This run uses the IHP SG13G2 PDK with a modified .lib file. The gates' delay, capacitance and power values were changed, so the results differ from those of the original IHP SG13G2. The other PDK files (.lef, .gds, wire RC) are unchanged.

--- src/rtl/rx_ctrl_pkg.sv ---
// Shared types for the receive frame controller: FSM state encoding,
// error-cause codes and a saturating counter helper.
package rx_ctrl_pkg;

  typedef enum logic [1:0] {
    ST_IDLE = 2'd0,
    ST_RECV = 2'd1,
    ST_DROP = 2'd2
  } rx_state_e;

  typedef enum logic [2:0] {
    CAUSE_NONE    = 3'd0,
    CAUSE_CRC     = 3'd1,
    CAUSE_ABORT   = 3'd2,
    CAUSE_NOSLOT  = 3'd3,
    CAUSE_OVERLEN = 3'd4,
    CAUSE_RUNT    = 3'd5
  } err_cause_e;

  localparam int CNT_W = 8;

  // Increment that sticks at all-ones instead of wrapping.
  function automatic logic [CNT_W-1:0] sat_inc(input logic [CNT_W-1:0] v);
    return (v == {CNT_W{1'b1}}) ? v : v + 1'b1;
  endfunction

endpackage

--- src/rtl/rx_frame_ctrl_if.sv ---
// Bundle of the deframer inputs, buffer RAM write port, descriptor
// handshake and error counters. slave = controller, master = environment.
interface rx_frame_ctrl_if #(
  parameter int SLOTS      = 4,
  parameter int SLOT_BYTES = 256
);
  localparam int AW = $clog2(SLOTS * SLOT_BYTES);
  localparam int SW = $clog2(SLOTS);
  localparam int LW = $clog2(SLOT_BYTES) + 1;

  logic          byte_strobe;
  logic [7:0]    byte_data;
  logic          frame_complete;
  logic          frame_valid;
  logic          abort;
  logic          no_clock;
  logic          wr_en;
  logic [AW-1:0] wr_addr;
  logic [7:0]    wr_data;
  logic          frame_avail;
  logic [SW-1:0] frame_slot;
  logic [LW-1:0] frame_len;
  logic          frame_ack;
  logic [7:0]    err_crc;
  logic [7:0]    err_abort;
  logic [7:0]    err_drop;

  modport master (
    output byte_strobe, byte_data, frame_complete, frame_valid, abort, no_clock, frame_ack,
    input  wr_en, wr_addr, wr_data, frame_avail, frame_slot, frame_len,
    input  err_crc, err_abort, err_drop
  );

  modport slave (
    input  byte_strobe, byte_data, frame_complete, frame_valid, abort, no_clock, frame_ack,
    output wr_en, wr_addr, wr_data, frame_avail, frame_slot, frame_len,
    output err_crc, err_abort, err_drop
  );

endinterface

--- src/rtl/rx_desc_fifo.sv ---
// Small synchronous FIFO of committed {slot,len} descriptors. The head
// entry is read combinationally so it stays stable while non-empty.
module rx_desc_fifo #(
  parameter int DEPTH = 4,
  parameter int WIDTH = 11
) (
  input  logic             clk,
  input  logic             reset_n,
  input  logic             push,
  input  logic [WIDTH-1:0] push_data,
  input  logic             pop,
  output logic [WIDTH-1:0] head_data,
  output logic             empty,
  output logic             full
);
  localparam int PW = $clog2(DEPTH);

  logic [WIDTH-1:0] mem_q [DEPTH];
  logic [PW:0]      wr_ptr_q, wr_ptr_d;
  logic [PW:0]      rd_ptr_q, rd_ptr_d;
  logic             do_push, do_pop;

  // Flags, guarded push/pop and pointer advance.
  always_comb begin
    empty     = (wr_ptr_q == rd_ptr_q);
    full      = (wr_ptr_q[PW] != rd_ptr_q[PW]) && (wr_ptr_q[PW-1:0] == rd_ptr_q[PW-1:0]);
    do_push   = push && !full;
    do_pop    = pop && !empty;
    wr_ptr_d  = do_push ? wr_ptr_q + 1'b1 : wr_ptr_q;
    rd_ptr_d  = do_pop ? rd_ptr_q + 1'b1 : rd_ptr_q;
    head_data = empty ? '0 : mem_q[rd_ptr_q[PW-1:0]];
  end

  // Storage write; contents need no reset because pointers gate visibility.
  always_ff @(posedge clk) begin
    if (do_push) mem_q[wr_ptr_q[PW-1:0]] <= push_data;
  end

  // Pointer registers.
  always_ff @(posedge clk) begin
    if (!reset_n) begin
      wr_ptr_q <= '0;
      rd_ptr_q <= '0;
    end else begin
      wr_ptr_q <= wr_ptr_d;
      rd_ptr_q <= rd_ptr_d;
    end
  end

endmodule

--- src/rtl/rx_frame_ctrl.sv ---
// Receive frame controller: allocates a buffer slot per frame, writes the
// bytes, commits good frames to the descriptor FIFO and counts discards.
module rx_frame_ctrl #(
  parameter int SLOTS      = 4,
  parameter int SLOT_BYTES = 256,
  parameter int MIN_LEN    = 4
) (
  input  logic          clk,
  input  logic          reset_n,
  rx_frame_ctrl_if.slave bus
);
  import rx_ctrl_pkg::*;

  localparam int SW = $clog2(SLOTS);
  localparam int OW = $clog2(SLOT_BYTES);
  localparam int LW = OW + 1;
  localparam int AW = SW + OW;

  rx_state_e     state_q, state_d;
  err_cause_e    drop_cause_q, drop_cause_d;
  err_cause_e    cause;
  logic [SW-1:0] slot_q, slot_d;
  logic [SW-1:0] last_alloc_q, last_alloc_d;
  logic [LW-1:0] len_q, len_d, eff_len;
  logic [SLOTS-1:0] busy_q, busy_d;
  logic          wr_en_q, wr_en_d;
  logic [AW-1:0] wr_addr_q, wr_addr_d;
  logic [7:0]    wr_data_q, wr_data_d;
  logic [7:0]    err_crc_q, err_crc_d, err_abort_q, err_abort_d, err_drop_q, err_drop_d;
  logic          overflow, commit;
  logic          free_found;
  logic [SW-1:0] free_slot, cand;
  logic          fifo_push, fifo_pop, fifo_empty, fifo_full;
  logic [SW+LW-1:0] fifo_head;
  logic [SW-1:0] head_slot;

  // Round-robin allocator: first free slot searching from the last allocated one (inclusive).
  always_comb begin
    free_found = 1'b0;
    free_slot  = last_alloc_q;
    cand       = '0;
    for (int i = 0; i < SLOTS; i++) begin
      cand = last_alloc_q + SW'(i);
      if (!free_found && !busy_q[cand]) begin
        free_found = 1'b1;
        free_slot  = cand;
      end
    end
  end

  // FSM next state, byte write generation and per-frame outcome.
  always_comb begin
    state_d      = state_q;
    slot_d       = slot_q;
    len_d        = len_q;
    last_alloc_d = last_alloc_q;
    drop_cause_d = drop_cause_q;
    wr_en_d      = 1'b0;
    wr_addr_d    = wr_addr_q;
    wr_data_d    = wr_data_q;
    cause        = CAUSE_NONE;
    commit       = 1'b0;
    overflow     = 1'b0;
    eff_len      = len_q;
    if (bus.no_clock) begin
      state_d = ST_IDLE;
      if (state_q != ST_IDLE) cause = CAUSE_ABORT;
    end else begin
      case (state_q)
        ST_IDLE: begin
          // A closing flag or abort arriving with the first byte is treated as idle-line noise.
          if (bus.byte_strobe) begin
            if (free_found) begin
              state_d      = ST_RECV;
              slot_d       = free_slot;
              last_alloc_d = free_slot;
              len_d        = LW'(1);
              wr_en_d      = 1'b1;
              wr_addr_d    = {free_slot, {OW{1'b0}}};
              wr_data_d    = bus.byte_data;
            end else begin
              state_d      = ST_DROP;
              drop_cause_d = CAUSE_NOSLOT;
            end
          end
        end
        ST_RECV: begin
          // A byte arriving with the closing flag is counted before the decision.
          if (bus.byte_strobe) begin
            if (len_q == LW'(SLOT_BYTES)) begin
              overflow = 1'b1;
            end else begin
              wr_en_d   = 1'b1;
              wr_addr_d = {slot_q, len_q[OW-1:0]};
              wr_data_d = bus.byte_data;
              eff_len   = len_q + LW'(1);
            end
          end
          len_d = eff_len;
          if (bus.abort) begin
            state_d = ST_IDLE;
            cause   = CAUSE_ABORT;
          end else if (bus.frame_complete) begin
            state_d = ST_IDLE;
            if (overflow)                       cause  = CAUSE_OVERLEN;
            else if (!bus.frame_valid)          cause  = CAUSE_CRC;
            else if (eff_len < LW'(MIN_LEN))    cause  = CAUSE_RUNT;
            else                                commit = 1'b1;
          end else if (overflow) begin
            state_d      = ST_DROP;
            drop_cause_d = CAUSE_OVERLEN;
          end
        end
        ST_DROP: begin
          if (bus.abort) begin
            state_d = ST_IDLE;
            cause   = CAUSE_ABORT;
          end else if (bus.frame_complete) begin
            state_d = ST_IDLE;
            cause   = drop_cause_q;
          end
        end
        default: state_d = ST_IDLE;
      endcase
    end
  end

  // Slot-busy bitmap: set on commit, cleared when the host acks the head descriptor.
  always_comb begin
    head_slot = fifo_head[SW+LW-1:LW];
    fifo_push = commit && !fifo_full;
    fifo_pop  = bus.frame_ack && !fifo_empty;
    busy_d    = busy_q;
    if (fifo_push) busy_d[slot_q] = 1'b1;
    if (fifo_pop)  busy_d[head_slot] = 1'b0;
  end

  // Saturating error counters driven by the per-frame discard cause.
  always_comb begin
    err_crc_d   = (cause == CAUSE_CRC) ? sat_inc(err_crc_q) : err_crc_q;
    err_abort_d = (cause == CAUSE_ABORT) ? sat_inc(err_abort_q) : err_abort_q;
    err_drop_d  = (cause == CAUSE_NOSLOT || cause == CAUSE_OVERLEN || cause == CAUSE_RUNT)
                  ? sat_inc(err_drop_q) : err_drop_q;
  end

  // State, datapath and counter registers.
  always_ff @(posedge clk) begin
    if (!reset_n) begin
      state_q      <= ST_IDLE;
      drop_cause_q <= CAUSE_NONE;
      slot_q       <= '0;
      last_alloc_q <= '0;
      len_q        <= '0;
      busy_q       <= '0;
      wr_en_q      <= 1'b0;
      wr_addr_q    <= '0;
      wr_data_q    <= '0;
      err_crc_q    <= '0;
      err_abort_q  <= '0;
      err_drop_q   <= '0;
    end else begin
      state_q      <= state_d;
      drop_cause_q <= drop_cause_d;
      slot_q       <= slot_d;
      last_alloc_q <= last_alloc_d;
      len_q        <= len_d;
      busy_q       <= busy_d;
      wr_en_q      <= wr_en_d;
      wr_addr_q    <= wr_addr_d;
      wr_data_q    <= wr_data_d;
      err_crc_q    <= err_crc_d;
      err_abort_q  <= err_abort_d;
      err_drop_q   <= err_drop_d;
    end
  end

  rx_desc_fifo #(
    .DEPTH(SLOTS),
    .WIDTH(SW + LW)
  ) u_desc_fifo (
    .clk      (clk),
    .reset_n  (reset_n),
    .push     (fifo_push),
    .push_data({slot_q, eff_len}),
    .pop      (fifo_pop),
    .head_data(fifo_head),
    .empty    (fifo_empty),
    .full     (fifo_full)
  );

  assign bus.wr_en       = wr_en_q;
  assign bus.wr_addr     = wr_addr_q;
  assign bus.wr_data     = wr_data_q;
  assign bus.frame_avail = !fifo_empty;
  assign bus.frame_slot  = head_slot;
  assign bus.frame_len   = fifo_head[LW-1:0];
  assign bus.err_crc     = err_crc_q;
  assign bus.err_abort   = err_abort_q;
  assign bus.err_drop    = err_drop_q;

endmodule

--- src/flat_wrapper.sv ---
// flat-port wrapper written by rule: the top's interface ports become plain ports
module rx_frame_ctrl_flat import rx_ctrl_pkg::*;
#(
  parameter int SLOTS      = 4,
  parameter int SLOT_BYTES = 256,
  parameter int MIN_LEN    = 4
)
  (clk, reset_n, bus_byte_strobe, bus_byte_data, bus_frame_complete, bus_frame_valid, bus_abort, bus_no_clock, bus_frame_ack, bus_wr_en, bus_wr_addr, bus_wr_data, bus_frame_avail, bus_frame_slot, bus_frame_len, bus_err_crc, bus_err_abort, bus_err_drop);
  rx_frame_ctrl_if #(.SLOTS(SLOTS), .SLOT_BYTES(SLOT_BYTES)) bus_i ();
  input  logic clk;
  input  logic reset_n;
  input wire logic [$bits(bus_i.byte_strobe)-1:0] bus_byte_strobe;
  input wire logic [$bits(bus_i.byte_data)-1:0] bus_byte_data;
  input wire logic [$bits(bus_i.frame_complete)-1:0] bus_frame_complete;
  input wire logic [$bits(bus_i.frame_valid)-1:0] bus_frame_valid;
  input wire logic [$bits(bus_i.abort)-1:0] bus_abort;
  input wire logic [$bits(bus_i.no_clock)-1:0] bus_no_clock;
  input wire logic [$bits(bus_i.frame_ack)-1:0] bus_frame_ack;
  output wire logic [$bits(bus_i.wr_en)-1:0] bus_wr_en;
  output wire logic [$bits(bus_i.wr_addr)-1:0] bus_wr_addr;
  output wire logic [$bits(bus_i.wr_data)-1:0] bus_wr_data;
  output wire logic [$bits(bus_i.frame_avail)-1:0] bus_frame_avail;
  output wire logic [$bits(bus_i.frame_slot)-1:0] bus_frame_slot;
  output wire logic [$bits(bus_i.frame_len)-1:0] bus_frame_len;
  output wire logic [$bits(bus_i.err_crc)-1:0] bus_err_crc;
  output wire logic [$bits(bus_i.err_abort)-1:0] bus_err_abort;
  output wire logic [$bits(bus_i.err_drop)-1:0] bus_err_drop;
  assign bus_i.byte_strobe = bus_byte_strobe;
  assign bus_i.byte_data = bus_byte_data;
  assign bus_i.frame_complete = bus_frame_complete;
  assign bus_i.frame_valid = bus_frame_valid;
  assign bus_i.abort = bus_abort;
  assign bus_i.no_clock = bus_no_clock;
  assign bus_i.frame_ack = bus_frame_ack;
  assign bus_wr_en = bus_i.wr_en;
  assign bus_wr_addr = bus_i.wr_addr;
  assign bus_wr_data = bus_i.wr_data;
  assign bus_frame_avail = bus_i.frame_avail;
  assign bus_frame_slot = bus_i.frame_slot;
  assign bus_frame_len = bus_i.frame_len;
  assign bus_err_crc = bus_i.err_crc;
  assign bus_err_abort = bus_i.err_abort;
  assign bus_err_drop = bus_i.err_drop;
  rx_frame_ctrl #(.SLOTS(SLOTS), .SLOT_BYTES(SLOT_BYTES), .MIN_LEN(MIN_LEN)) u_core (.clk(clk), .reset_n(reset_n), .bus(bus_i));
endmodule
--- config.mk ---
export PLATFORM = ihp-sg13g2
export DESIGN_NAME = rx_frame_ctrl_flat
export DESIGN_NICKNAME = d
export VERILOG_FILES = /design/src/rtl/rx_ctrl_pkg.sv /design/src/rtl/rx_frame_ctrl_if.sv /design/src/rtl/rx_desc_fifo.sv /design/src/rtl/rx_frame_ctrl.sv /design/src/flat_wrapper.sv
export SDC_FILE = /design/constraint.sdc
export NUM_CORES = 1
export LEC_CHECK = 0
export ABC_CLOCK_PERIOD_IN_PS = 2400
export BUFFER_PORTS_ARGS = -buffer_cell sg13g2_buf_2
export CORE_MARGIN = 24
export CORE_UTILIZATION = 43
export CTS_CLUSTER_SIZE = 7
export DETAILED_ROUTE_END_ITERATION = 10
export GPL_TIMING_DRIVEN = 0
export LIB_FILES = /design/modified/sg13g2_stdcell_typ_1p20V_25C.lib
export MAX_ROUTING_LAYER = Metal4
export PLACE_DENSITY = 0.73
export SYNTH_ARGS = -nofsm -noshare
export SYNTH_HDL_FRONTEND = slang
export SYNTH_SLANG_ARGS = --single-unit
--- constraint.sdc ---
create_clock -name clk -period 2.4 [get_ports clk]
set_clock_uncertainty 0.1 [all_clocks]
set_input_delay 0.36 -clock clk [delete_from_list [all_inputs] [get_ports clk]]
set_output_delay 0.36 -clock clk [all_outputs]
set_load 0.05 [all_outputs]
--- ihp-sg13g2_excerpts/config.mk ---
# From ihp-sg13g2/config.mk (excerpt)
# The design's config.mk overrides what is set with ?=.
export DONT_USE_CELLS += \
sg13g2_lgcp_1 \
sg13g2_sighold \
sg13g2_slgcp_1 \
sg13g2_dfrbp_2
export CORE_MARGIN ?= 17.5
export PLACE_DENSITY ?= 0.65
export MIN_ROUTING_LAYER    ?= Metal2
export MAX_ROUTING_LAYER    ?= Metal5
--- ihp-sg13g2_excerpts/tech.lef ---
# From ihp-sg13g2/lef/sg13g2_tech.lef (excerpt)
LAYER Metal2
  TYPE ROUTING ;
  DIRECTION VERTICAL ;
  PITCH 0.48 ;
  WIDTH 0.20 ;
END Metal2
LAYER Metal3
  TYPE ROUTING ;
  DIRECTION HORIZONTAL ;
  PITCH 0.42 ;
  WIDTH 0.20 ;
END Metal3
LAYER Metal4
  TYPE ROUTING ;
  DIRECTION VERTICAL ;
  PITCH 0.48 ;
  WIDTH 0.20 ;
END Metal4
LAYER Metal5
  TYPE ROUTING ;
  DIRECTION HORIZONTAL ;
  PITCH 0.42 ;
  WIDTH 0.20 ;
END Metal5
# From ihp-sg13g2/lef/sg13g2_stdcell.lef (excerpt)
SITE CoreSite
  CLASS CORE ;
  SIZE 0.48 BY 3.78 ;
END CoreSite
--- ihp-sg13g2_excerpts/setRC.tcl ---
# From ihp-sg13g2/setRC.tcl (excerpt)
# kohm/um and pF/um, for estimates until the routed wires are extracted.
set_layer_rc -layer Metal2 -resistance 2.53519E-03 -capacitance 1.69121E-04
set_layer_rc -layer Metal3 -resistance 1.54329E-03 -capacitance 1.82832E-04
set_layer_rc -layer Metal4 -resistance 6.31424E-04 -capacitance 1.66454E-04
set_layer_rc -layer Metal5 -resistance 6.84051E-04 -capacitance 8.57431E-05
set_wire_rc -signal -resistance 2.07259E-03 -capacitance 1.73072E-04
set_wire_rc -clock -resistance 2.48603E-03 -capacitance 1.44812E-04
--- ihp-sg13g2_excerpts/modified/cells.lib ---
/* modified .lib: these are not the original PDK's values */
/* An excerpt, not the whole library; the values are the modified ones that the flow read. It holds,
   for a selection of cell families, the type with the most instances after synthesis (run 1). It
   also covers part of the worst setup path after synthesis (run 1). Some of that path's arcs have
   their delay table, with only the index points near the path's slews and loads. Where several
   tables fit an arc's edges, the slowest sets its delay; tables that set no delay on this path are
   left out. Further tables are examples, with their first few index points only. Other cells,
   attributes and tables are omitted. */
/* /design/modified/sg13g2_stdcell_typ_1p20V_25C.lib (modified) */
library (sg13g2_stdcell_typ_1p20V_25C) {
  delay_model : table_lookup;
  capacitive_load_unit (1,pf);
  leakage_power_unit : "1pW";
  time_unit : "1ns";
  voltage_unit : "1V";
  nom_voltage : 1.2;
  power_lut_template (POWER_7x7ds1) {
    variable_1 : input_transition_time;
    variable_2 : total_output_net_capacitance;
  }
  lu_table_template (TIMING_DELAY_7x7ds1) {
    variable_1 : input_net_transition;
    variable_2 : total_output_net_capacitance;
  }
  power_lut_template (passive_POWER_7x1ds1) {
    variable_1 : input_transition_time;
  }
  cell (sg13g2_a21oi_1) {
    area : 9.072;
    cell_leakage_power : 135.083;
    pin (Y) {
      direction : "output";
      function : "!((A1*A2)+B1)";
      timing () {
        related_pin : "A1";
        timing_sense : negative_unate;
        timing_type : combinational;
        cell_rise (TIMING_DELAY_7x7ds1) {
          index_1 ("0.0186, 0.0966");
          index_2 ("0.001, 0.0234, 0.039");
          values ( \
            "0.0511321, 0.194786, 0.292922", \
            "0.0791861, 0.230167, 0.328765" \
          );
        }
      }
    }
    pin (A1) {
      direction : "input";
      capacitance : 0.00247141;
    }
    pin (A2) {
      direction : "input";
      capacitance : 0.00250058;
    }
    pin (B1) {
      direction : "input";
      capacitance : 0.0023602;
    }
  }
  cell (sg13g2_and2_1) {
    area : 9.072;
    cell_leakage_power : 172.013;
    pin (X) {
      direction : "output";
      function : "(A*B)";
      timing () {
        related_pin : "A";
        timing_sense : positive_unate;
        timing_type : combinational;
        cell_rise (TIMING_DELAY_7x7ds1) {
          index_1 ("0.0186, 0.0966, 0.174");
          index_2 ("0.001, 0.0234");
          values ( \
            "0.0769051, 0.156695", \
            "0.114245, 0.195164", \
            "0.138749, 0.220626" \
          );
        }
      }
    }
    pin (A) {
      direction : "input";
      capacitance : 0.00213575;
    }
    pin (B) {
      direction : "input";
      capacitance : 0.00213034;
    }
  }
  cell (sg13g2_buf_1) {
    area : 7.2576;
    cell_leakage_power : 109.214;
    pin (X) {
      direction : "output";
      function : "A";
    }
    pin (A) {
      direction : "input";
      capacitance : 0.00210495;
    }
  }
  cell (sg13g2_buf_16) {
    area : 45.36;
    pin (X) {
      direction : "output";
      function : "A";
      timing () {
        related_pin : "A";
        timing_sense : positive_unate;
        timing_type : combinational;
        cell_rise (TIMING_DELAY_7x7ds1) {
          index_1 ("0.0186, 0.0966");
          index_2 ("0.001, 0.3744");
          values ( \
            "0.0867529, 0.20141", \
            "0.145095, 0.261603" \
          );
        }
      }
    }
    pin (A) {
      direction : "input";
      capacitance : 0.0158564;
    }
  }
  cell (sg13g2_buf_8) {
    area : 23.5872;
    pin (X) {
      direction : "output";
      function : "A";
      timing () {
        related_pin : "A";
        timing_sense : positive_unate;
        timing_type : combinational;
        cell_fall (TIMING_DELAY_7x7ds1) {
          index_1 ("0.0186, 0.0966, 0.174");
          index_2 ("0.001, 0.1872");
          values ( \
            "0.0977132, 0.199305", \
            "0.155307, 0.258774", \
            "0.193652, 0.300474" \
          );
        }
      }
    }
    pin (A) {
      direction : "input";
      capacitance : 0.00796618;
    }
  }
  cell (sg13g2_dfrbpq_1) {
    area : 48.9888;
    cell_leakage_power : 357.361;
    pin (Q) {
      direction : "output";
      function : "IQ";
      timing () {
        related_pin : "CLK";
        timing_sense : non_unate;
        timing_type : rising_edge;
        cell_fall (TIMING_DELAY_7x7ds1) {
          index_1 ("0.0186, 0.0966");
          index_2 ("0.001, 0.0234, 0.039");
          values ( \
            "0.209828, 0.2844, 0.331474", \
            "0.260976, 0.33572, 0.38298" \
          );
        }
      }
    }
    pin (CLK) {
      direction : "input";
      capacitance : 0.00238192;
      internal_power () {
        rise_power (passive_POWER_7x1ds1) {
          index_1 ("0.0186, 0.0966, 0.174");
          values ( \
            "0.00574434, 0.00554346, 0.00555719" \
          );
        }
      }
    }
    pin (D) {
      direction : "input";
      capacitance : 0.00122087;
    }
    pin (RESET_B) {
      direction : "input";
      capacitance : 0.00437453;
    }
    ff (IQ,IQN) {
      clear : "RESET_B'";
      clocked_on : "CLK";
      next_state : "D";
    }
  }
  cell (sg13g2_inv_1) {
    area : 5.4432;
    cell_leakage_power : 45.3623;
    pin (Y) {
      direction : "output";
      function : "!(A)";
      timing () {
        related_pin : "A";
        timing_sense : negative_unate;
        timing_type : combinational;
        cell_rise (TIMING_DELAY_7x7ds1) {
          index_1 ("0.0186, 0.0966, 0.174");
          index_2 ("0.001, 0.0234");
          values ( \
            "0.0331092, 0.136684", \
            "0.0641318, 0.20508", \
            "0.0796295, 0.259258" \
          );
        }
      }
    }
    pin (A) {
      direction : "input";
      capacitance : 0.0031542;
    }
  }
  cell (sg13g2_mux2_1) {
    area : 18.144;
    cell_leakage_power : 214.315;
    pin (X) {
      direction : "output";
      function : "(!S*A0)+(S*A1)";
      timing () {
        related_pin : "S";
        timing_sense : negative_unate;
        timing_type : combinational;
        when : "(A0 * !A1)";
        cell_fall (TIMING_DELAY_7x7ds1) {
          index_1 ("0.0186, 0.0966");
          index_2 ("0.001, 0.0234, 0.039");
          values ( \
            "0.148309, 0.219012, 0.257668", \
            "0.184031, 0.254657, 0.293443" \
          );
        }
      }
      internal_power () {
        related_pin : "S";
        rise_power (POWER_7x7ds1) {
          index_1 ("0.0186, 0.0966, 0.174");
          index_2 ("0.001, 0.0234, 0.039");
          values ( \
            "0.00907677, 0.00945737, 0.00948487", \
            "0.00898543, 0.00934673, 0.00940513", \
            "0.00895423, 0.00924473, 0.00930633" \
          );
        }
      }
    }
    pin (A0) {
      direction : "input";
      capacitance : 0.00225225;
    }
    pin (A1) {
      direction : "input";
      capacitance : 0.00233653;
    }
    pin (S) {
      direction : "input";
      capacitance : 0.00409075;
    }
  }
  cell (sg13g2_nand2_1) {
    area : 7.2576;
    cell_leakage_power : 56.0595;
    pin (Y) {
      direction : "output";
      function : "!(A*B)";
    }
    pin (A) {
      direction : "input";
      capacitance : 0.00274163;
    }
    pin (B) {
      direction : "input";
      capacitance : 0.00282921;
    }
  }
  cell (sg13g2_nand4_1) {
    area : 10.8864;
    pin (Y) {
      direction : "output";
      function : "!(A*B*C*D)";
      timing () {
        related_pin : "A";
        timing_sense : negative_unate;
        timing_type : combinational;
        cell_rise (TIMING_DELAY_7x7ds1) {
          index_1 ("0.0186, 0.0966");
          index_2 ("0.001, 0.0234, 0.039");
          values ( \
            "0.0277995, 0.0925674, 0.136669", \
            "0.0535758, 0.136678, 0.182111" \
          );
        }
      }
    }
    pin (A) {
      direction : "input";
      capacitance : 0.00272748;
    }
    pin (B) {
      direction : "input";
      capacitance : 0.00285982;
    }
    pin (C) {
      direction : "input";
      capacitance : 0.00287762;
    }
    pin (D) {
      direction : "input";
      capacitance : 0.00284937;
    }
  }
  cell (sg13g2_nor2_1) {
    area : 7.2576;
    cell_leakage_power : 108.63;
    pin (Y) {
      direction : "output";
      function : "!(A+B)";
      timing () {
        related_pin : "A";
        timing_sense : negative_unate;
        timing_type : combinational;
        cell_rise (TIMING_DELAY_7x7ds1) {
          index_1 ("0.0186, 0.0966");
          index_2 ("0.001, 0.0234");
          values ( \
            "0.0436258, 0.179834", \
            "0.068235, 0.212202" \
          );
        }
      }
      internal_power () {
        related_pin : "B";
        rise_power (POWER_7x7ds1) {
          index_1 ("0.0186, 0.0966, 0.174");
          index_2 ("0.001, 0.0234, 0.039");
          values ( \
            "0.00154586, 0.001835, 0.00183673", \
            "0.00148813, 0.00165971, 0.00168429", \
            "0.00159477, 0.0016444, 0.00165758" \
          );
        }
      }
    }
    pin (A) {
      direction : "input";
      capacitance : 0.00328393;
    }
    pin (B) {
      direction : "input";
      capacitance : 0.00315258;
    }
  }
  cell (sg13g2_o21ai_1) {
    area : 9.072;
    cell_leakage_power : 169.698;
    pin (Y) {
      direction : "output";
      function : "!((A1+A2)*B1)";
      timing () {
        related_pin : "A1";
        timing_sense : negative_unate;
        timing_type : combinational;
        cell_rise (TIMING_DELAY_7x7ds1) {
          index_1 ("0.0186, 0.0966, 0.174");
          index_2 ("0.001, 0.0234, 0.039");
          values ( \
            "0.0949149, 0.31755, 0.469997", \
            "0.135395, 0.363565, 0.516414", \
            "0.161715, 0.402946, 0.556355" \
          );
        }
      }
    }
    pin (A1) {
      direction : "input";
      capacitance : 0.0030344;
    }
    pin (A2) {
      direction : "input";
      capacitance : 0.00300654;
    }
    pin (B1) {
      direction : "input";
      capacitance : 0.00288867;
    }
  }
  cell (sg13g2_or3_1) {
    area : 12.7008;
    cell_leakage_power : 109.731;
    pin (X) {
      direction : "output";
      function : "(A+B+C)";
    }
    pin (A) {
      direction : "input";
      capacitance : 0.00204944;
    }
    pin (B) {
      direction : "input";
      capacitance : 0.00199683;
    }
    pin (C) {
      direction : "input";
      capacitance : 0.00189843;
    }
  }
  cell (sg13g2_or4_1) {
    area : 14.5152;
    pin (X) {
      direction : "output";
      function : "(A+B+C+D)";
      timing () {
        related_pin : "C";
        timing_sense : positive_unate;
        timing_type : combinational;
        cell_fall (TIMING_DELAY_7x7ds1) {
          index_1 ("0.0186, 0.0966");
          index_2 ("0.001, 0.0234");
          values ( \
            "0.254344, 0.386902", \
            "0.293553, 0.427089" \
          );
        }
      }
      timing () {
        related_pin : "D";
        timing_sense : positive_unate;
        timing_type : combinational;
        cell_rise (TIMING_DELAY_7x7ds1) {
          index_1 ("0.0186, 0.0966");
          index_2 ("0.001, 0.0234");
          values ( \
            "0.0879386, 0.189549", \
            "0.144654, 0.247683" \
          );
        }
      }
    }
    pin (A) {
      direction : "input";
      capacitance : 0.0020444;
    }
    pin (B) {
      direction : "input";
      capacitance : 0.00197275;
    }
    pin (C) {
      direction : "input";
      capacitance : 0.00194687;
    }
    pin (D) {
      direction : "input";
      capacitance : 0.00188201;
    }
  }
  cell (sg13g2_tiehi) {
    area : 7.2576;
    cell_leakage_power : 77.2279;
    pin (L_HI) {
      direction : "output";
      function : "1";
    }
  }
  cell (sg13g2_xnor2_1) {
    area : 14.5152;
    cell_leakage_power : 253.197;
    pin (Y) {
      direction : "output";
      function : "!(A^B)";
      timing () {
        related_pin : "A";
        timing_sense : non_unate;
        timing_type : combinational;
        cell_rise (TIMING_DELAY_7x7ds1) {
          index_1 ("0.0186, 0.0966, 0.174");
          index_2 ("0.001, 0.0234, 0.039");
          values ( \
            "0.0723468, 0.247932, 0.367542", \
            "0.108977, 0.290715, 0.410809", \
            "0.131733, 0.327668, 0.448799" \
          );
        }
      }
    }
    pin (A) {
      direction : "input";
      capacitance : 0.00556557;
    }
    pin (B) {
      direction : "input";
      capacitance : 0.00503743;
    }
  }
}
(results with the modified .lib)
; Yosys cells after proc, flatten, opt, wreduce, memory -nomap -nowiden
; Memories as Yosys holds them, arrays and structs flattened. A register that Yosys moved wholly into a read port is not among the register bits.
; Index checks and enable logic that the tools add are counted.
[totals]
regBits = 69
mem_bits_rw = 44
input_bits = 16
output_inout_bits = 55
elab_cells = 179
memories = 1
[op_classes]
addsub = 9
order_cmp = 8
n_eq_ne = 24
mux = 85
n_bitwise = 8
n_reduce_logical = 31
[memory_table]
columns = memory, words, width, rd, rd_clocked_by_memory_dff, write_ports, line_no
row1 = u_core.u_desc_fifo.mem_q, 4, 11, 1, 1, 1, rx_desc_fifo.sv:18  ; logic [WIDTH-1:0] mem_q [DEPTH];
[op_table]
columns = op, count
row1 = 9-bit 2-to-1 mux, 8
row2 = 10-bit 2-to-1 mux, 4
row3 = 3-bit 2-to-1 mux, 13
row4 = 8-bit 2-to-1 mux, 4
row5 = 1-bit 2-to-1 mux, 27
row6 = 2-bit 2-to-1 mux, 13
row7 = 8-bit by 1-bit adder with 8-bit output (second input constant), 3
row8 = 8-bit equality test (second input constant), 3
row9 = 10-bit one-hot mux with 2 select lines, 1
row10 = 9-bit one-hot mux with 2 select lines, 1
row11 = 8-bit one-hot mux with 2 select lines, 1
row12 = 2-bit by 3-bit less-than comparator with 1-bit output (second input constant), 5
row13 = 2-bit inequality test (second input constant), 6
row14 = 3-bit one-hot mux with 2 select lines, 2
row15 = 11-bit 2-to-1 mux, 1
row16 = 1-bit logical AND, 10
row17 = 9-bit by 1-bit adder with 9-bit output (second input constant), 1
row18 = 9-bit equality test (second input constant), 1
row19 = 9-bit by 3-bit less-than comparator with 1-bit output (second input constant), 1
row20 = 1-bit binary-select mux with 2-bit select, 4
row21 = 4-bit 2-to-1 mux, 2
row22 = 4-bit AND reduction, 2
row23 = 1-bit zero test, 7
row24 = 7-bit AND reduction, 1
row25 = other kinds (29), 44

; Longest topological paths before layout
; Gate-level depths: netlist (run 1).
[logic_depth]
depth_word = 17
depth_mapped = 10
depth_no_buf = 6

; By module
; From an unflattened synthesis (run 1), not the netlist that was laid out.
[hier_totals]
hier_cells = 588
area_unflattened_um2 = 10766.5
[by_module_without_submodules]
columns = mod, instances, cells_each, area_each_um2, seq_area_each_um2
row1 = rx_frame_ctrl, 1, 424, 6402.8, 3037.3
row2 = rx_desc_fifo, 1, 164, 4363.6, 2547.4

; Worst setup path after synthesis (run 1)
; No wires, ideal clock.
[synth_path]
path_type = register -> register
start = register u_core.len_q[4]
end = memory u_core.u_desc_fifo.mem_q[3][6]
arrival_ps = 1882
path_slack_ps = 251
stages_incl_launch_ff = 11
path_buffers = 5
synth_period_minus_slack_ps = 2149
path_cell_list = dfrbpq_1 buf_8 or4_1 buf_4 or4_1 nand4_1 buf_8 or4_1 buf_8 buf_16 mux2_1
[synth_between]
elab_chain_len = 17
elab_cells_between_ends = 24
[synth_lines]
columns = item, line_no
row1 = "start, declared", rx_frame_ctrl.sv:24  ; logic [LW-1:0] len_q, len_d, eff_len;
row2 = "start signal, assigned", rx_frame_ctrl.sv:166  ; len_q <= len_d;
row3 = 9-bit by 1-bit adder with 9-bit output or 9-bit equality test (tied branches), "rx_frame_ctrl.sv:96, rx_frame_ctrl.sv:90"
row4 = 9-bit 2-to-1 mux, rx_frame_ctrl.sv:90  ; if (len_q == LW'(SLOT_BYTES)) begin
row5 = 9-bit 2-to-1 mux, rx_frame_ctrl.sv:89  ; if (bus.byte_strobe) begin
row6 = 9-bit 2-to-1 mux, rx_frame_ctrl.sv:69  ; case (state_q)
row7 = 9-bit 2-to-1 mux, rx_frame_ctrl.sv:65  ; if (bus.no_clock) begin
row8 = 9-bit by 3-bit less-than comparator with 1-bit output, rx_frame_ctrl.sv:107  ; else if (eff_len < LW'(MIN_LEN)) cause = CAUSE_RUNT;
row9 = 1-bit 2-to-1 mux, rx_frame_ctrl.sv:107
row10 = 1-bit 2-to-1 mux, rx_frame_ctrl.sv:106  ; else if (!bus.frame_valid) cause = CAUSE_CRC;
row11 = 1-bit 2-to-1 mux, rx_frame_ctrl.sv:105  ; if (overflow) cause = CAUSE_OVERLEN;
row12 = 1-bit 2-to-1 mux, rx_frame_ctrl.sv:103  ; end else if (bus.frame_complete) begin
row13 = 1-bit 2-to-1 mux, rx_frame_ctrl.sv:100  ; if (bus.abort) begin
row14 = 1-bit 2-to-1 mux, rx_frame_ctrl.sv:69
row15 = 1-bit 2-to-1 mux, rx_frame_ctrl.sv:65
row16 = 1-bit logical AND, rx_frame_ctrl.sv:131  ; fifo_push = commit && !fifo_full;
row17 = 1-bit logical AND, rx_desc_fifo.sv:27  ; do_push = push && !full;
row18 = 1-bit 2-to-1 mux, rx_desc_fifo.sv:36  ; if (do_push) mem_q[wr_ptr_q[PW-1:0]] <= push_data;
row19 = 1-bit 2-to-1 mux (implied by the code), rx_desc_fifo.sv:36
row20 = "end, declared", rx_desc_fifo.sv:18
; Several ways; a longest one is shown, not always the timed one. The select of a mux whose other input is x is not followed.

; Worst setup path after layout (run 1)
[layout_path]
start = register u_core.len_q[4]
end = memory u_core.u_desc_fifo.mem_q[3][2]
; The elaborated chain is that of the path after synthesis.

; Use of the excerpt's cells after synthesis (run 1)
[synth_cell_usage]
columns = cell_type, count, total_area_um2
row1 = dfrbpq_1, 114, 5584.7
row2 = nor2_1, 58, 420.9
row3 = mux2_1, 53, 961.6
row4 = nand2_1, 44, 319.3
row5 = a21oi_1, 38, 344.7
row6 = o21ai_1, 38, 344.7
row7 = and2_1, 28, 254.0
row8 = buf_1, 24, 174.2
row9 = inv_1, 22, 119.8
row10 = buf_8, 15, 353.8
row11 = xnor2_1, 12, 174.2
row12 = or3_1, 9, 114.3
row13 = nand4_1, 9, 98.0
row14 = or4_1, 3, 43.5
row15 = buf_16, 1, 45.4
row16 = tiehi, 1, 7.3
row17 = other types (25), 147, 1910.1
row18 = all cells, 616, 11270.6

; Worst setup path after synthesis (run 1), arc by arc
; No wires, ideal clock.
[synth_launch]
path_type = register -> register
launch_clock_arrival_ns = 0.0000
[synth_arcs]
columns = cell_type, arc, edges, input_slew_ns, output_load_pF, cell_delay_ns
row1 = dfrbpq_1, CLK->Q, rise->fall, 0.0000, 0.0078, 0.2204
row2 = buf_8, A->X, fall->fall, 0.0464, 0.0215, 0.1295
row3 = or4_1, C->X, fall->fall, 0.0381, 0.0033, 0.2778
row4 = buf_4, A->X, fall->fall, 0.0659, 0.0193, 0.1518
row5 = or4_1, B->X, fall->fall, 0.0484, 0.0079, 0.3340
row6 = nand4_1, A->Y, fall->rise, 0.0884, 0.0081, 0.0766
row7 = buf_8, A->X, rise->rise, 0.0658, 0.0209, 0.1343
row8 = or4_1, D->X, rise->rise, 0.0405, 0.0081, 0.1362
row9 = buf_8, A->X, rise->rise, 0.0714, 0.0284, 0.1431
row10 = buf_16, A->X, rise->rise, 0.0463, 0.0403, 0.1196
row11 = mux2_1, S->X, rise->fall, 0.0391, 0.0012, 0.1584
[synth_capture]
arrival_ns = 1.8816
t_required_ns = 2.1324
path_slack_ns = 0.2507

(results with the modified .lib)
==> results.sh, run 1 <==
export IMPL_cts_buffer_depth=3
export IMPL_numCtsBuffers=49
export IMPL_slew_viol_final=0
export IMPL_ys_types=41
export IMPL_layout_common_cells="114 x tiehi, 104 x dfrbpq_1, 76 x buf_2"
export IMPL_area_delta_synth_final_pct=36.8
export IMPL_grt_pass1_wl_um=36100
export IMPL_status="complete, but fails checks"
export IMPL_fmax_mhz=419
export IMPL_clkTransAtPathRegs_ns=0.04
export IMPL_period_share_pct=99.5
export IMPL_antenna_found_initial=0
export IMPL_synth_cells=616
export IMPL_viasPerCell=5.61
export IMPL_fillers=1290
export IMPL_synth_seq_area_share_pct=49.6
export IMPL_core_um2=25700
export IMPL_period_minus_slack_ns=2.39
export IMPL_synth_ff_type="dfrbpq_1"
export IMPL_crit_arrival_ns=2.72
export IMPL_crit_path_top_delay_cell="or4_1"
export IMPL_fin_cells=930
export IMPL_ys_seq_elements=114
export IMPL_drive_above_1_share_pct=22.0
export IMPL_row_count=42
export IMPL_num_io_pins=71
export IMPL_cp_max_fo=8
export IMPL_ir_drop_uv=6160
export IMPL_ff_latch_area_um2=5600
export IMPL_cts_root_buf="buf_8"
export IMPL_hold_path_class="input pin to flip-flop"
export IMPL_drt_initial_drc_count=195
export IMPL_initial_core_util_pct=43.9
export IMPL_avgSynthCellArea_um2=18.3
export IMPL_wl_per_cell_um=24.9
export IMPL_placed_cells=827
export IMPL_worstRegToRegCells=10
export IMPL_grt_usage_pct=9.70
export IMPL_drc=0
export IMPL_path_class="flip-flop to flip-flop"
export IMPL_required_ns=2.74
export IMPL_layout_commonest_cell="tiehi"
export IMPL_dieArea_um2=44100
export IMPL_startpoint_type="flip-flop"
export IMPL_num_tap_cells=0
export IMPL_cts_tree="done"
export IMPL_setup_viol=0
export IMPL_gp_congestion=0.597
export IMPL_grt_max_degree=17
export IMPL_dr_total_vias=5217
export IMPL_grt_overflow=0
export IMPL_place_port_buffers=69
export IMPL_h_tree_depth=5
export IMPL_fin_util_pct=60.0
export IMPL_die_h_um=210
export IMPL_drv_fanout=1
export IMPL_path_buf_inv=5
export IMPL_tns_ns=0
export IMPL_multi_input_area_um2=4860
export IMPL_critPathMaxStageDelay_ns=0.35
export IMPL_synth_area_um2=11300
export IMPL_hpwl_um=16500
export IMPL_die_x_um=210
export IMPL_wirelength_um=23200
export IMPL_drv_cap=0
export IMPL_holdWs_ns=0.112
export IMPL_leakage_nw=934
export IMPL_worstSetupEndpointType="flip-flop"
export IMPL_final_nets=934
export IMPL_tightest_slew_ns=0.342
export IMPL_num_antenna_cells=0
export IMPL_failed_checks="max-fanout violations"
export IMPL_yosys_warnings=1
export IMPL_critPathMostFrequentCell="buf_8"
export IMPL_cp_cell_sequence="or4_1 -> buf_8 -> nor4_2 -> or2_2 -> buf_8 -> or4_1 -> buf_8 -> buf_16 -> buf_16 -> mux2_1"
export IMPL_cp_top_family="simple AND/OR/NAND/NOR gates"
export IMPL_rsz0062_at_grt="true"
export IMPL_hold_viol=0
export IMPL_power_density_nw_per_um2=238
export IMPL_dr_pass1_iters=4
export IMPL_hold_path_depth=5
export IMPL_cp_depth=10
export IMPL_slew_limit_headroom_pct=86.4
export IMPL_grt_pass1_vias=5334
export IMPL_clock_sinks=114
export IMPL_ant_nets=0
export IMPL_clk_latency_ns=0.61
## logic make-up after synthesis
group	after synthesis	share of synthesized area, %
mux	65	12.4
compound gates	96	8.29
buf+inv	75	7.58
simple gates	248	19.9
xor+xnor	17	2.19
flops	114	49.6
other cells	1	0.0644
## timing repair
action                                  in CTS  in global routing
pin swaps                                    7                 16
gates resized for setup                     58                 34
endpoints found under the hold margin       10                  0
cloned                                       0                  0
hold buffers                                10                  0
endpoints found under the setup margin      93                 84
setup buffers                               11                 28
## per-stage QoR
step	cell area, um2	power [mW]	worst slack (ns)
after floorplan	12100	1.45	0.251
after global placement	12700	1.48	0.0690
after detailed placement	12900	1.49	-0.735
after CTS	15000	3.69	0.000789
after global routing	15400	3.83	-0.0798
final	15400	3.67	0.0127
## tightest hold or removal path: cells and delay by family
family | cells | cell delay, ns
buffers and inverters | 1 | 0.11
AOI/OAI and AO/OA | 2 | 0.16
and+or+nand+nor | 2 | 0.15
## final cells by class
| cell class | count | share of cell area, % |
|---|---|---|
| Inverter | 22 | 0.788 |
| Multi-Input combinational cell | 426 | 31.5 |
| Clock buffer | 63 | 10.6 |
| Sequential cell | 114 | 36.3 |
| Buffer | 45 | 4.32 |
| Tie cell | 114 | 5.37 |
| Timing Repair Buffer | 146 | 11.1 |
## synth_stat cells (2+ instances only)
master,count,area [um2]
mux4_1,11,419
or3_1,9,114
nor4_1,10,109
and3_1,4,50.8
buf_2,5,45.4
or2_1,4,36.3
o21ai_1,38,345
nor4_2,2,43.5
and4_1,3,43.5
nand3_1,22,200
a22oi_1,12,130
xor2_1,5,72.6
buf_8,15,354
nor2b_1,11,99.8
dfrbpq_1,114,5580
buf_4,8,116
a21oi_1,38,345
inv_1,22,120
nand2_1,44,319
a221oi_1,6,87.1
nand4_1,9,98.0
and2_1,28,254
nand3b_1,3,38.1
buf_1,24,174
nor2_1,58,421
mux2_1,53,962
or4_1,3,43.5
nor3_1,16,145
xnor2_1,12,174
nand2b_1,14,127
or2_2,3,32.7
## report_power, final
part / switching, mW / internal [mW]
Combinational: 0.101 / 0.0457
Sequential: 0.00468 / 1.34
Clock: 0.732 / 1.45
Total: 0.837 / 2.83
## state kept, by name (all words and copies together) (netlist names), 3 cells and up, named ones only
register / flops
u_core.bus.wr_data: 8
u_core.bus.err_drop: 8
u_core.u_desc_fifo.rd_ptr_q: 3
u_core.bus.err_crc: 8
u_core.u_desc_fifo.mem_q: 44
u_core.bus.err_abort: 8
u_core.bus.wr_addr: 10
u_core.busy_q: 4
u_core.u_desc_fifo.wr_ptr_q: 3
u_core.len_q: 9
## metal layers
metal / wire, um / GRT usage [%] / part of all wire (%) / vias to the layer above
Metal1: - / - / - / 2754
Metal4: 809 / 0.0394 / 3.5 / 0
Metal3: 9650 / 10.8 / 42 / 130
Metal2: 12700 / 17.9 / 55 / 2333
Metal5: 0 / - / 0 / -
## final timing paths
check	start	slack [ns]	end
worst min register to register	u_core.bus.wr_data[2]$_SDFFE_PN0P_	0.28	u_core.bus.wr_data[2]$_SDFFE_PN0P_
worst max register to register	u_core.len_q[4]$_SDFFE_PN0P_	0.01	u_core.u_desc_fifo.mem_q[3][2]$_DFFE_PP_
worst min-delay path	bus_frame_complete	0.11	u_core.state_q[1]$_SDFFE_PP0P_
worst max-delay path	u_core.len_q[4]$_SDFFE_PN0P_	0.01	u_core.u_desc_fifo.mem_q[3][2]$_DFFE_PP_
No activity file was read; power rests on OpenSTA's default activity.
==> inputs of run 2 (changes only) <==
--- a/config.mk
+++ b/config.mk
@@ -15,6 +15,7 @@
 export LIB_FILES = /design/modified/sg13g2_stdcell_typ_1p20V_25C.lib
 export MAX_ROUTING_LAYER = Metal4
 export PLACE_DENSITY = 0.73
+export REMOVE_ABC_BUFFERS = 1
 export SYNTH_ARGS = -nofsm -noshare
 export SYNTH_HDL_FRONTEND = slang
 export SYNTH_SLANG_ARGS = --single-unit
(results with the modified .lib)
==> run 2 against run 1 <==
Compared with the run above: the flow still finishes with violations (max-fanout violations); critical path depth decreased by 5; first-iteration DRC count up 38%; die area unchanged; design area shrank 4.9%; clock-buffer cell count stayed put; fmax increased by 0.42%.
==> results.sh, run 2 (synthesis gave the netlist of run 1 again) <==
export IMPL_period_share_pct=99.1
export IMPL_cts_root_buf="buf_8"
export IMPL_hpwl_um=16300
export IMPL_hold_viol=0
export IMPL_placed_cells=789
export IMPL_placed_area_um2=12300
export IMPL_core_um2=25700
export IMPL_num_io_pins=71
export IMPL_grt_overflow=0
export IMPL_status="complete, but fails checks"
export IMPL_clkTransAtPathRegs_ns=0.03
export IMPL_slew_viol_final=0
export IMPL_metal4_length_um=556
export IMPL_failed_checks="max-fanout violations"
export IMPL_dieArea_um2=44100
export IMPL_die_x_um=210
export IMPL_power_density_nw_per_um2=249
export IMPL_wirelength_um=22700
export IMPL_dr_total_vias=5075
export IMPL_num_tap_cells=0
export IMPL_dr_pass1_iters=4
export IMPL_setup_slack_ns=0.0226
export IMPL_path_class="flip-flop to output pin"
export IMPL_layout_common_cells="114 x tiehi, 101 x dfrbpq_1, 85 x buf_2"
export IMPL_period_minus_slack_ns=2.38
export IMPL_ant_nets=0
export IMPL_area_delta_synth_final_pct=30.1
export IMPL_grt_pass1_vias=5126
export IMPL_drt_initial_drc_count=270
export IMPL_drv_cap=0
export IMPL_clock_sinks=114
export IMPL_layout_commonest_cell="tiehi"
export IMPL_required_ns=1.94
export IMPL_numCtsBuffers=49
export IMPL_wl_per_cell_um=25.4
export IMPL_drv_fanout=1
export IMPL_fin_cells=893
export IMPL_ir_drop_uv=4760
export IMPL_antenna_found_initial=0
export IMPL_hold_path_class="input pin to flip-flop"
export IMPL_gp_congestion=0.633
export IMPL_cts_buffer_depth=3
export IMPL_drc=0
export IMPL_worstSetupEndpointType="output pin"
export IMPL_slew_limit_headroom_pct=80.6
export IMPL_tightest_slew_ns=0.486
export IMPL_drive_above_1_share_pct=20.9
export IMPL_crit_arrival_ns=1.92
export IMPL_viasPerCell=5.68
export IMPL_h_tree_depth=5
export IMPL_place_port_buffers=70
export IMPL_cts_tree="done"
export IMPL_final_nets=897
export IMPL_grt_usage_pct=9.38
export IMPL_grt_pass1_wl_um=34700
export IMPL_num_antenna_cells=0
export IMPL_largest_reg_flops=44
export IMPL_cp_max_fo=8
export IMPL_die_h_um=210
export IMPL_row_count=42
export IMPL_design_area_um2=14700
export IMPL_setup_viol=0
export IMPL_startpoint_type="flip-flop"
export IMPL_clk_latency_ns=0.60
export IMPL_metal3WireLength_um=9780
export IMPL_initial_core_util_pct=43.9
export IMPL_wl_metal2_um=12400
export IMPL_dp_slack_ns=-0.706
export IMPL_fmax_mhz=421
export IMPL_grt_max_degree=17
export IMPL_leakage_nw=973
export IMPL_power_mw=3.64
## run 2: cell count changes in the layout (fill, tap and decap cells not counted), sizes merged
cell,change
buf,-36
dlygate4sd3,-1
## run 2: worst paths after layout
check,start,end,slack [ns],depth (start not counted)
setup / recovery,u_core.u_desc_fifo.rd_ptr_q[0]$_SDFFE_PN0P_,bus_frame_len[7],0.02,5
hold / removal,reset_n,u_core.len_q[7]$_SDFFE_PN0P_,0.12,3
setup reg to reg,u_core.len_q[5]$_SDFFE_PN0P_,u_core.bus.err_drop[1]$_SDFFE_PN0P_,0.10,7
hold reg to reg,u_core.bus.wr_data[4]$_SDFFE_PN0P_,u_core.bus.wr_data[4]$_SDFFE_PN0P_,0.28,2
## run 2: layout make-up
type / count / area (um2)
fillers: 1360 / 11000
flip-flops and latches: 114 / 5610
multi-input cells: 426 / 4860
clock buffers: 63 / 1630
repair buffers: 154 / 1610
tie cells: 114 / 827
inverters: 22 / 120
## run 2: repair_timing
| item | in CTS | in global routing |
|---|---|---|
| gates resized for setup | 36 | 37 |
| hold buffers | 9 | 0 |
| setup buffers | 10 | 23 |
| setup endpoints to repair | 86 | 78 |
| endpoints found under the hold margin | 9 | 0 |
| pin swaps | 6 | 13 |
## run 2: metal layers
layer	vias to the layer above	share of wire [%]	track usage, %
Metal1	2671	-	-
Metal2	2279	54	16.8
Metal3	125	43	10.8
Metal4	0	2.4	0.0492
Metal5	-	0	-
## run 2: stage by stage
stage / TNS (ns) / utilization [%] / hold WS, ns
4_1_cts: 0 / 55.8 / 0.121
3_5_place_dp: -28.67 / 47.9 / 0.273
3_3_place_gp: -50.65 / 46.7 / 0.263
2_1_floorplan: 0 / - / 0.250
6_report: 0 / 57.1 / 0.125
5_1_grt: -0.309 / 57.1 / 0.123
## run 2: critical path: stages, from the launching register on
cell	delay (ns)
dfrbpq_2	0.30
xnor2_1	0.19
nand3_1	0.29
buf_8	0.25
and2_1	0.09
buf_2	0.21
## run 2: where the power goes
| group | switching, mW | internal, mW |
|---|---|---|
| logic | 0.0949 | 0.0361 |
| clock network | 0.719 | 1.45 |
| registers | 0.00596 | 1.34 |
==> inputs of run 3 (changes only) <==
--- a/config.mk
+++ b/config.mk
@@ -16,6 +16,7 @@
 export MAX_ROUTING_LAYER = Metal4
 export PLACE_DENSITY = 0.73
 export REMOVE_ABC_BUFFERS = 1
+export SETUP_SLACK_MARGIN = 0.4
 export SYNTH_ARGS = -nofsm -noshare
 export SYNTH_HDL_FRONTEND = slang
 export SYNTH_SLANG_ARGS = --single-unit
(results with the modified .lib)
==> run 3 against run 2 <==
Compared with the run above: the run still ends with max-fanout violations unresolved; flip-flop and latch count unchanged; die area stayed put; clock-buffer cell count unchanged; routed wire length rose by 3.4%; critical path type is now flip-flop to flip-flop; critical path depth up 3.
==> results.sh, run 3 (synthesis gave the netlist of run 1 again) <==
export IMPL_path_buf_inv=2
export IMPL_dr_pass1_iters=4
export IMPL_setup_viol=0
export IMPL_rsz0062_at_grt="true"
export IMPL_hold_path_depth=3
export IMPL_dieArea_um2=44100
export IMPL_numCtsBuffers=49
export IMPL_tightest_slew_ns=0.377
export IMPL_leakage_nw=935
export IMPL_fin_util_pct=60.3
export IMPL_multi_input_area_um2=5110
export IMPL_critPathMostFrequentCell="or4_1"
export IMPL_drive_above_1_share_pct=27.5
export IMPL_ff_latch_area_um2=5610
export IMPL_place_port_buffers=70
export IMPL_ir_drop_uv=3310
export IMPL_dr_total_vias=5187
export IMPL_cts_tree="done"
export IMPL_cts_root_buf="buf_8"
export IMPL_antenna_found_initial=0
export IMPL_die_h_um=210
export IMPL_r2r_end="u_core.bus.err_drop[0]$_SDFFE_PN0P_"
export IMPL_layout_common_cells="114 x tiehi, 101 x dfrbpq_1, 90 x buf_2"
export IMPL_dp_slack_ns=-0.706
export IMPL_hold_start="reset_n"
export IMPL_required_ns=2.74
export IMPL_num_io_pins=71
export IMPL_drv_cap=0
export IMPL_num_antenna_cells=0
export IMPL_gp_congestion=0.633
export IMPL_grt_usage_pct=9.87
export IMPL_clock_sinks=114
export IMPL_hold_path_class="input pin to flip-flop"
export IMPL_clk_latency_ns=0.60
export IMPL_r2r_start="u_core.len_q[2]$_SDFFE_PN0P_"
export IMPL_startpoint_type="flip-flop"
export IMPL_row_count=42
export IMPL_cp_max_fo=8
export IMPL_setup_slack_ns=0.102
export IMPL_grt_overflow=0
export IMPL_regToRegSetupSlack_ns=0.10
export IMPL_slew_limit_headroom_pct=84.9
export IMPL_grt_pass1_wl_um=36500
export IMPL_drt_initial_drc_count=295
export IMPL_fillers=1259
export IMPL_viasPerCell=5.66
export IMPL_initial_core_util_pct=43.9
export IMPL_worstRegToRegCells=8
export IMPL_grt_pass1_vias=5305
export IMPL_power_density_nw_per_um2=237
export IMPL_hold_viol=0
export IMPL_hold_end="u_core.len_q[7]$_SDFFE_PN0P_"
export IMPL_crit_path_top_delay_cell="or4_1"
export IMPL_crit_arrival_ns=2.63
export IMPL_largest_reg_flops=44
export IMPL_wl_per_cell_um=25.6
export IMPL_path_class="flip-flop to flip-flop"
export IMPL_tns_ns=0
export IMPL_clkTransAtPathRegs_ns=0.04
export IMPL_die_x_um=210
export IMPL_cp_cell_sequence="or4_1 -> or4_1 -> buf_1 -> o21ai_1 -> a22oi_1 -> buf_2 -> xnor2_1 -> nor2_1"
export IMPL_area_delta_synth_final_pct=37.5
export IMPL_critPathMaxStageDelay_ns=0.42
export IMPL_period_share_pct=95.8
export IMPL_final_nets=921
export IMPL_core_um2=25700
export IMPL_slew_viol_final=0
export IMPL_num_tap_cells=0
export IMPL_fmax_mhz=435
export IMPL_period_minus_slack_ns=2.30
export IMPL_ant_nets=0
export IMPL_failed_checks="max-fanout violations"
export IMPL_holdWs_ns=0.122
export IMPL_grt_max_degree=17
export IMPL_cts_buffer_depth=3
export IMPL_worstSetupEndpointType="flip-flop"
export IMPL_h_tree_depth=5
export IMPL_drv_fanout=1
export IMPL_hpwl_um=16300
export IMPL_power_mw=3.67
export IMPL_status="complete, but fails checks"
export IMPL_cp_top_family="simple AND/OR/NAND/NOR gates"
export IMPL_layout_commonest_cell="tiehi"
export IMPL_drc=0
export IMPL_wirelength_um=23500
-- run 3: worst max path at each step --
| stage | slack (ns) | startpoint | to | cells after the start |
|---|---|---|---|---|
| 2_1_floorplan | 0.03 | u_core.state_q[0]$_SDFFE_PP0P_ | u_core.u_desc_fifo.mem_q[0][0]$_DFFE_PP_ | 5 |
| 3_3_place_gp | -0.81 | u_core.state_q[0]$_SDFFE_PP0P_ | u_core.u_desc_fifo.mem_q[2][2]$_DFFE_PP_ | 5 |
| 3_5_place_dp | -0.71 | u_core.len_q[6]$_SDFFE_PN0P_ | u_core.u_desc_fifo.mem_q[0][1]$_DFFE_PP_ | 7 |
| 4_1_cts | 0.09 | u_core.u_desc_fifo.rd_ptr_q[2]$_SDFFE_PN0P_ | bus_frame_len[3] | 5 |
| 5_1_grt | -0.008 | u_core.u_desc_fifo.rd_ptr_q[1]$_SDFFE_PN0P_ | bus_frame_len[3] | 5 |
| 6_report | 0.10 | u_core.len_q[2]$_SDFFE_PN0P_ | u_core.bus.err_drop[0]$_SDFFE_PN0P_ | 8 |
-- run 3: final cells by class --
| type | instances | area share [%] |
|---|---|---|
| sequential | 114 | 36.2 |
| multi-input combinational | 426 | 33.0 |
| timing repair buffer | 178 | 14.2 |
| clock buffer | 63 | 10.5 |
| tie | 114 | 5.34 |
| inverter | 22 | 0.773 |
-- run 3: routing by layer --
metal / GRT usage, % / part of all wire [%] / up-vias / wire length [um]
Metal1: - / - / 2719 / -
Metal2: 18.1 / 55 / 2350 / 13000
Metal3: 11.1 / 42 / 118 / 9940
Metal4: 0.0492 / 2.4 / 0 / 565
Metal5: - / 0 / - / 0
-- run 3: per-stage QoR --
stage | area [um2] | cells
after floorplan | 11400 | 676
after global placement | 12000 | 746
after detailed placement | 12300 | 789
after CTS | 15300 | 907
after global routing | 15500 | 917
final | 15500 | 917
-- run 3: worst min-delay path, delay by kind of cell --
family / cells / cell delay, ns
buf+inv: 2 / 0.29
simple gates: 1 / 0.13
-- run 3: timing repair --
item                                   4_1_cts  5_1_grt
setup buffers                               46       10
gates resized for setup                    139       30
hold buffers                                 9        0
setup endpoints to repair                  108      109
pin swaps                                   65       39
endpoints found under the hold margin        9        0
-- run 3: where the power goes --
| group | switching (mW) | internal (mW) |
|---|---|---|
| logic | 0.103 | 0.0457 |
| clock network | 0.723 | 1.45 |
| registers | 0.00630 | 1.34 |
| total | 0.832 | 2.83 |
